==> src/rtl/clock_switch_pkg.sv <==
// Shared types and widths for the glitch-free clock switch controller.
package clock_switch_pkg;

   localparam int unsigned CNT_W   = 8;
   localparam int unsigned COUNT_W = 16;

   typedef enum logic [2:0] {
      STARTUP,
      IDLE,
      DRAIN,
      SWAP,
      RESTORE
   } state_t;

endpackage

==> src/rtl/clkswitch_settle_timer.sv <==
// Settle-phase down-counter; expired is registered and high once the count reaches zero.
module clkswitch_settle_timer
   import clock_switch_pkg::*;
#(
   parameter logic [CNT_W-1:0] RESET_VALUE = '0
) (
   input  logic             clock,
   input  logic             reset_n,
   input  logic             load,
   input  logic [CNT_W-1:0] load_value,
   output logic             expired
);

   logic [CNT_W-1:0] count;

   // expired tracks (count == 0) one register stage ahead of the decrement
   always_ff @(posedge clock or negedge reset_n) begin
      if (!reset_n) begin
         count   <= RESET_VALUE;
         expired <= (RESET_VALUE == '0);
      end else if (load) begin
         count   <= load_value;
         expired <= (load_value == '0);
      end else if (count != '0) begin
         count   <= count - CNT_W'(1);
         expired <= (count == CNT_W'(1));
      end
   end

endmodule

==> src/rtl/clock_switch_ctrl.sv <==
// Clock source switch sequencer: gate off, swap mux select, gate on, acknowledge.
// Optional completed-switch statistics counter enabled by EAGLE_CLKSW_STATS_EN.
module clock_switch_ctrl
   import clock_switch_pkg::*;
#(
   parameter int unsigned SETTLE_CYCLES = 4,
   parameter logic        RESET_SEL     = 1'b0
) (
   input  logic               clock,
   input  logic               reset_n,
   input  logic               switch_req,
   input  logic               switch_sel,
   output logic               switch_ack,
   output logic               busy,
   output logic               gate_en,
   output logic               mux_sel,
   output logic [COUNT_W-1:0] switch_count
);

   localparam logic [CNT_W-1:0] SETTLE_LOAD = CNT_W'(SETTLE_CYCLES - 1);

   state_t state;
   logic   target;
   logic   expired;
   logic   timer_load_c;

   // Every state transition is a state entry and reloads the settle timer
   always_comb begin
      timer_load_c = 1'b0;
      if (state == IDLE) timer_load_c = switch_req && (switch_sel != mux_sel);
      else               timer_load_c = expired;
   end

   clkswitch_settle_timer #(
      .RESET_VALUE (SETTLE_LOAD)
   ) u_settle_timer (
      .clock      (clock),
      .reset_n    (reset_n),
      .load       (timer_load_c),
      .load_value (SETTLE_LOAD),
      .expired    (expired)
   );

   always_ff @(posedge clock or negedge reset_n) begin
      if (!reset_n) begin
         state      <= STARTUP;
         gate_en    <= 1'b0;
         mux_sel    <= RESET_SEL;
         busy       <= 1'b1;
         switch_ack <= 1'b0;
         target     <= RESET_SEL;
      end else begin
         switch_ack <= 1'b0;
         case (state)
            STARTUP: if (expired) begin
               gate_en <= 1'b1;
               busy    <= 1'b0;
               state   <= IDLE;
            end
            IDLE: if (switch_req) begin
               if (switch_sel == mux_sel) begin
                  switch_ack <= 1'b1;
               end else begin
                  target  <= switch_sel;
                  gate_en <= 1'b0;
                  busy    <= 1'b1;
                  state   <= DRAIN;
               end
            end
            // mux_sel only moves here, with the gate already closed
            DRAIN: if (expired) begin
               mux_sel <= target;
               state   <= SWAP;
            end
            SWAP: if (expired) begin
               gate_en <= 1'b1;
               state   <= RESTORE;
            end
            RESTORE: if (expired) begin
               busy       <= 1'b0;
               switch_ack <= 1'b1;
               state      <= IDLE;
            end
            default: state <= STARTUP;
         endcase
      end
   end

`ifdef EAGLE_CLKSW_STATS_EN
   // Saturating count of completed source changes
   always_ff @(posedge clock or negedge reset_n) begin
      if (!reset_n) begin
         switch_count <= '0;
      end else if ((state == RESTORE) && expired && (switch_count != '1)) begin
         switch_count <= switch_count + COUNT_W'(1);
      end
   end
`else
   assign switch_count = '0;
`endif

endmodule

==> config.mk <==
export PLATFORM = ihp-sg13g2
export DESIGN_NAME = clock_switch_ctrl
export DESIGN_NICKNAME = d
export VERILOG_FILES = /design/src/rtl/clock_switch_pkg.sv /design/src/rtl/clkswitch_settle_timer.sv /design/src/rtl/clock_switch_ctrl.sv
export SDC_FILE = /design/constraint.sdc
export NUM_CORES = 1
export LEC_CHECK = 0
export BUFFER_PORTS_ARGS = -buffer_cell sg13g2_buf_2
export CAP_MARGIN = 15
export CORE_AREA = 18 18 81 84
export DETAILED_ROUTE_END_ITERATION = 8
export DIE_AREA = 0 0 99 102
export HOLD_SLACK_MARGIN = 0.02
export PLACE_DENSITY_LB_ADDON = 0.15
export SLEW_MARGIN = 20
export SYNTH_ARGS = -nofsm -noshare
export SYNTH_HDL_FRONTEND = slang
export SYNTH_SLANG_ARGS = --single-unit
==> constraint.sdc <==
create_clock -name clock -period 0.8 [get_ports clock]
set_input_delay 0.12 -clock clock [delete_from_list [all_inputs] [get_ports clock]]
set_output_delay 0.12 -clock clock [all_outputs]
set_load 0.005 [all_outputs]
Yosys cells after proc, flatten, opt, wreduce, memory -nomap -nowiden
Index checks and enable logic that the tools add are counted.

Add/sub/neg operators: 1. Equal/unequal tests: 13. Mux-type cells: 23. Bitwise logic cells: 1. Reductions and logical operators: 13.

Operator list (number): two-way mux 8 bit (2); two-way mux 3 bit (5); two-way mux 1 bit (12); one-hot mux 3 bit (4 select lines) (1); == test 8 x 1 -> 1 bit, second input constant (1); != test 2 x 1 -> 1 bit, second input constant (4); AND reduction 4 bit (2); nonzero test 8 bit (1); subtractor 8 x 1 -> 8 bit, second input constant (1); == test 3 x 2 -> 1 bit, second input constant (2); one-hot mux 1 bit (2 select lines) (3); nonzero test 2 bit (3); AND reduction 5 bit (1); != test 2 bit, second input constant (2); OR reduction 2 bit (2); == test 3 x 1 -> 1 bit, second input constant (1); == test 3 bit, second input constant (1); zero test 3 bit (1); AND reduction 3 bit (1); AND reduction 2 bit (1); == test 1 bit (1); logical AND 1 bit (1); != test 1 bit (1); NOT 1 bit (1).

Register bits: 17. Bits of input ports: 4. Word-level logic and storage cells: 59.

Longest topological paths before layout
Word-level depth: 4. Depth in mapped cells: 5.

Hierarchy
Synthesis repeated with hierarchy kept, for this count alone.

Cell total of the unflattened synthesis: 121. Area, all modules: 1808.8 um2.

By module, submodules not included: clock_switch_ctrl (instances 1, cells an instance 63, area an instance 905.4 um2, sequential area each 391.9 um2); clkswitch_settle_timer (instances 1, cells an instance 58, area an instance 903.4 um2, sequential area each 440.9 um2).

Least setup slack after synthesis
OpenSTA, ideal clock, no wires.

Path type: reg2reg. From: register state[2]. To: register u_settle_timer.count[1]. Setup time: 0.122 ns. Data arrival time: 0.700 ns. Data required time: 0.678 ns. Path slack: -0.022 ns. Stages on the path, launching flop included: 5. Buffers on the path: 0. Cell sequence: dfrbpq_1 nand2b_2 nor4_2 nand2b_2 nor3_1.

Longest elaborated chain between the ends: 3. Elaborated cells between the ends (all ways): 4.

Ends and longest elaborated chain: from (decl) (line clock_switch_ctrl.sv:22) `state_t state;`; from (signal assigned) (line clock_switch_ctrl.sv:46) `state <= STARTUP;`; from (signal assigned) (line clock_switch_ctrl.sv:58) `state <= IDLE;`; from (signal assigned) (line clock_switch_ctrl.sv:67) `state <= DRAIN;`; == test 3 x 1 -> 1 bit * (line clock_switch_ctrl.sv:30) `if (state == IDLE) timer_load_c = switch_req && (switch_sel != mux_sel);`; two-way mux 1 bit * (line clock_switch_ctrl.sv:30); two-way mux 8 bit / nonzero test 2 bit (equally long branches); to (signal assigned) (line clkswitch_settle_timer.sv:22) `count <= load_value;`; to (signal assigned) (line clkswitch_settle_timer.sv:25) `count <= count - CNT_W'(1);`; to (decl) (line clkswitch_settle_timer.sv:14) `logic [CNT_W-1:0] count;`.

Mark *: on every way between the ends. The rest lies on a longest branch, timed or not. A chain may end at the register's enable or synchronous reset.

Worst setup path in the final report
From: register state[2]. To: register u_settle_timer.count[3].

The elaborated chain is that of the path after synthesis.

==> qor.csv <==
stage,metric,value,unit
logic_synthesis,Unique masters post-synth,26,
finish,Final Cell Area,0.00209,mm2
place,Cells after DPL,140,
floorplan,Well Taps,0,
floorplan,Die ar.,0.0101,mm2
clock_tree,Clock Path Buffers,2,
finish,multi-input logic area,737,um2
grt,pin count of the biggest net entering global routing,9,
sta,Final Hold Fails,0,
floorplan,row cnt,17,
setup_path,crit-path cells,nand2b_2 > nor4_2 > nand2b_2 > buf_2 > a21oi_2,
grt,total grt overflow,0,
setup_path,CP Launch Type,flip-flop,
grt,via count of the first global-routing pass,799,
route,DRC viols,0,
clock_tree,CTS Root Cell,buf_2,
run,max cap viols,0,
sta,Fmax,1.16,GHz
setup_path,worst-path maximum fanout,4,
outcome,status,"finished, violations left",
clock_tree,Clock transition at path regs,0.06,ns
setup_path,required time of the critical path,0.87,ns
pwr,P per Cell Area,1400,mW/mm2
place,dpl ws,-0.0482,ns
setup_path,FF-to-FF setup slack,-0.06,ns
place,port bufs,7,
finish,Final Core Density,0.521,
sta,Finish-stage setup viols,10,
sta,Worst-Margin Slew,0.132,ns
sta,clock skew,0.00686,ns
place,Post-DP Area,0.00195,mm2
sta,worst setup margin,-0.0618,ns
setup_path,Crit. End Element,flip-flop,
finish,Final Non-Filler Cells,150,
finish,Filler Cell Count,244,
floorplan,effective utilization at floorplan,0.420,
route,WL final,2860,um
sta,RSZ-0062 raised after global routing,true,
grt,Global Route Usage Sum,0.0418,
floorplan,DIE WIDTH,99,um
setup_path,Worst EP arrival,0.93,ns
setup_path,R2R depth,5,
finish,final net count,153,
pwr,VDD IR-drop max,0.00834,V
clock_tree,H-tree depth,2,
clock_tree,Num CTS Buffers,5,
sta,Tcrit/Tclk final,1.08,
finish,# diodes,0,
floorplan,CORE AREA,0.00401,mm2
pwr,leakage power,127,nW
setup_path,cell mode on critical path,nand2b_2,
setup_path,Reg2Reg Capture Point,u_settle_timer.count[3],
sta,minimum clock period,0.862,ns
pwr,Total Power,2.92,mW
logic_synthesis,post-synthesis sequential area ratio,0.495,
floorplan,IO Pins,24,
setup_path,"Slowest-stage cell, CP",dfrbpq_2,
sta,pins over their fanout limit,0,
route,vias,758,
clock_tree,# clock sinks,17,
worst_hold_path,Worst Hold Class,input port to asynchronous set/reset pin,
place,hpwl dp,2240,um
clock_tree,worst-skew pair later-pin latency,0.19,ns
logic_synthesis,syn avg cell area,15.4,um2
logic_synthesis,Post-Syn Area,0.00168,mm2
clock_tree,CTS tree,built,
route,total iterations of the first detailed-routing run,4,
setup_path,CP max stage delay,0.19,ns
logic_synthesis,top cell type's share of synthesized area,0.495,
sta,max-slew violation count,0,
route,Routed Antenna Nets,0,
logic_synthesis,largest cells by area after synthesis,"dfrbpq_1, buf_1, a21oi_1",
logic_synthesis,Synth Instances,109,
logic_synthesis,post-synth top area cell,dfrbpq_1,
finish,area grow syn2layout,24.1,%
place,routability cong.,0.526,
grt,global-route wire length before repair,4550,um
route,detailed-route wire length per cell,19.1,um
route,First DRT Iteration DRCs,11,
logic_synthesis,number of synthesized register bits,17,
setup_path,R2R Path Start,state[2],
setup_path,Buf/Inv on CP,1,
grt,antenna violations before repair,0,
finish,fraction of layout cells with a size suffix above 1,0.273,
setup_path,Critical Setup Path Class,flip-flop to flip-flop,
sta,relative slew slack,0.947,
route,via/cell ratio,5.05,
logic_synthesis,Ys Warns,1,
finish,register area,835,um2
outcome,violated checks,setup timing,
floorplan,Die H,102,um
setup_path,"CP delay by family, top",simple AND/OR/NAND/NOR gates,
-- worst reg2reg max path: stages (launching register included) --
cell and delay [ns]:
dfrbpq_2 0.19, nand2b_2 0.12, nor4_2 0.16, nand2b_2 0.15, buf_2 0.10, a21oi_2 0.03
-- final cells by class --
cell class / instances / share of cell area
inverter: 6 / 0.0156
tie: 16 / 0.0556
clock buffer: 5 / 0.0217
sequential: 17 / 0.399
multi-input combinational: 67 / 0.352
clock inverter: 3 / 0.00781
timing repair buffer: 36 / 0.148
-- flip-flops by register name (all words and copies together) (netlist names) --
register	flops
u_settle_timer.count	8
u_settle_timer.expired	1
switch_ack	1
target	1
busy	1
gate_en	1
mux_sel	1
state	3
-- worst max path at each step --
stage,end,startpoint,slack (ns),cells after the start
global placement,u_settle_timer.count[0],state[0],-0.02,5
detailed placement,target,state[2],-0.05,5
global route,u_settle_timer.expired,state[2],-0.14,5
finish,u_settle_timer.count[3],state[2],-0.06,5
CTS,u_settle_timer.count[2],state[2],-0.05,5
floorplan,u_settle_timer.count[1],state[2],-0.009,4
-- synthesized netlist by cell type (all sizes together) --
master / number
a22oi: 1
nor3: 5
inv: 6
nand3: 2
nand2: 8
xor2: 1
nand2b: 5
dfrbpq: 17
or4: 2
mux2: 1
tielo: 1
nand3b: 1
a21oi: 10
o21ai: 8
nor2b: 3
xnor2: 1
nor4: 2
or3: 5
a21o: 1
nor2: 8
or2: 3
buf: 18
-- kinds of logic (layout without fill, tap and decap cells) --
group                     Yosys count  in the layout  share of synthesized area
and+or+nand+nor                    44             44                      0.264
buffers and inverters              24             50                     0.0981
AOI/OAI and AO/OA                  20             20                      0.111
DFF                                17             17                      0.495
xor gates and xnor gates            2              2                     0.0172
other                               1             16                    0.00431
muxes                               1              1                     0.0108
-- what timing repair did --
action | 4_1_cts | 5_1_grt
pin swaps | 4 | 5
hold buffers | 0 | 0
hold endpoints to repair | 0 | 0
setup endpoints to repair | 10 | 17
setup buffers | 3 | 0
gates resized for setup | 8 | 7
-- cells in the final DEF (no fill, tap or decap), types with 2 or more instances in the layout --
| cell type | instances |
|---|---|
| buf_1 | 18 |
| nor3_1 | 2 |
| dfrbpq_1 | 16 |
| or4_1 | 2 |
| nor3_2 | 3 |
| inv_1 | 9 |
| nor2b_2 | 2 |
| buf_2 | 22 |
| a21oi_1 | 6 |
| nand2b_2 | 2 |
| nand2b_1 | 3 |
| o21ai_1 | 8 |
| or2_1 | 3 |
| nand3_1 | 2 |
| a21oi_2 | 4 |
| nor2_1 | 6 |
| nand2_1 | 7 |
| tielo | 16 |
| or3_1 | 4 |
| nor2_2 | 2 |
| nor4_2 | 2 |
-- power by group --
| part | internal, mW | total (mW) | switching, mW |
|---|---|---|---|
| registers | 1.47 | 1.58 | 0.109 |
| logic | 0.499 | 1.01 | 0.514 |
| clock network | 0.135 | 0.327 | 0.192 |
| total | 2.11 | 2.92 | 0.814 |
-- through the flow --
step	setup TNS [ns]	hold WS, ns
floorplan	-0.0179	0.217
global placement	-0.102	0.274
detailed placement	-0.219	0.275
CTS	-0.334	0.117
global route	-1.20	0.101
finish	-0.389	0.122
-- per-layer routing --
| layer | routed length [um] | global-route usage | part of all wire |
|---|---|---|---|
| Metal3 | 1230 | 0.0647 | 0.43 |
| Metal4 | 18 | 0 | 0.0063 |
| Metal5 | 0 | 0 | 0 |
| Metal2 | 1610 | 0.107 | 0.56 |
Power figures use the tool's default switching activity.
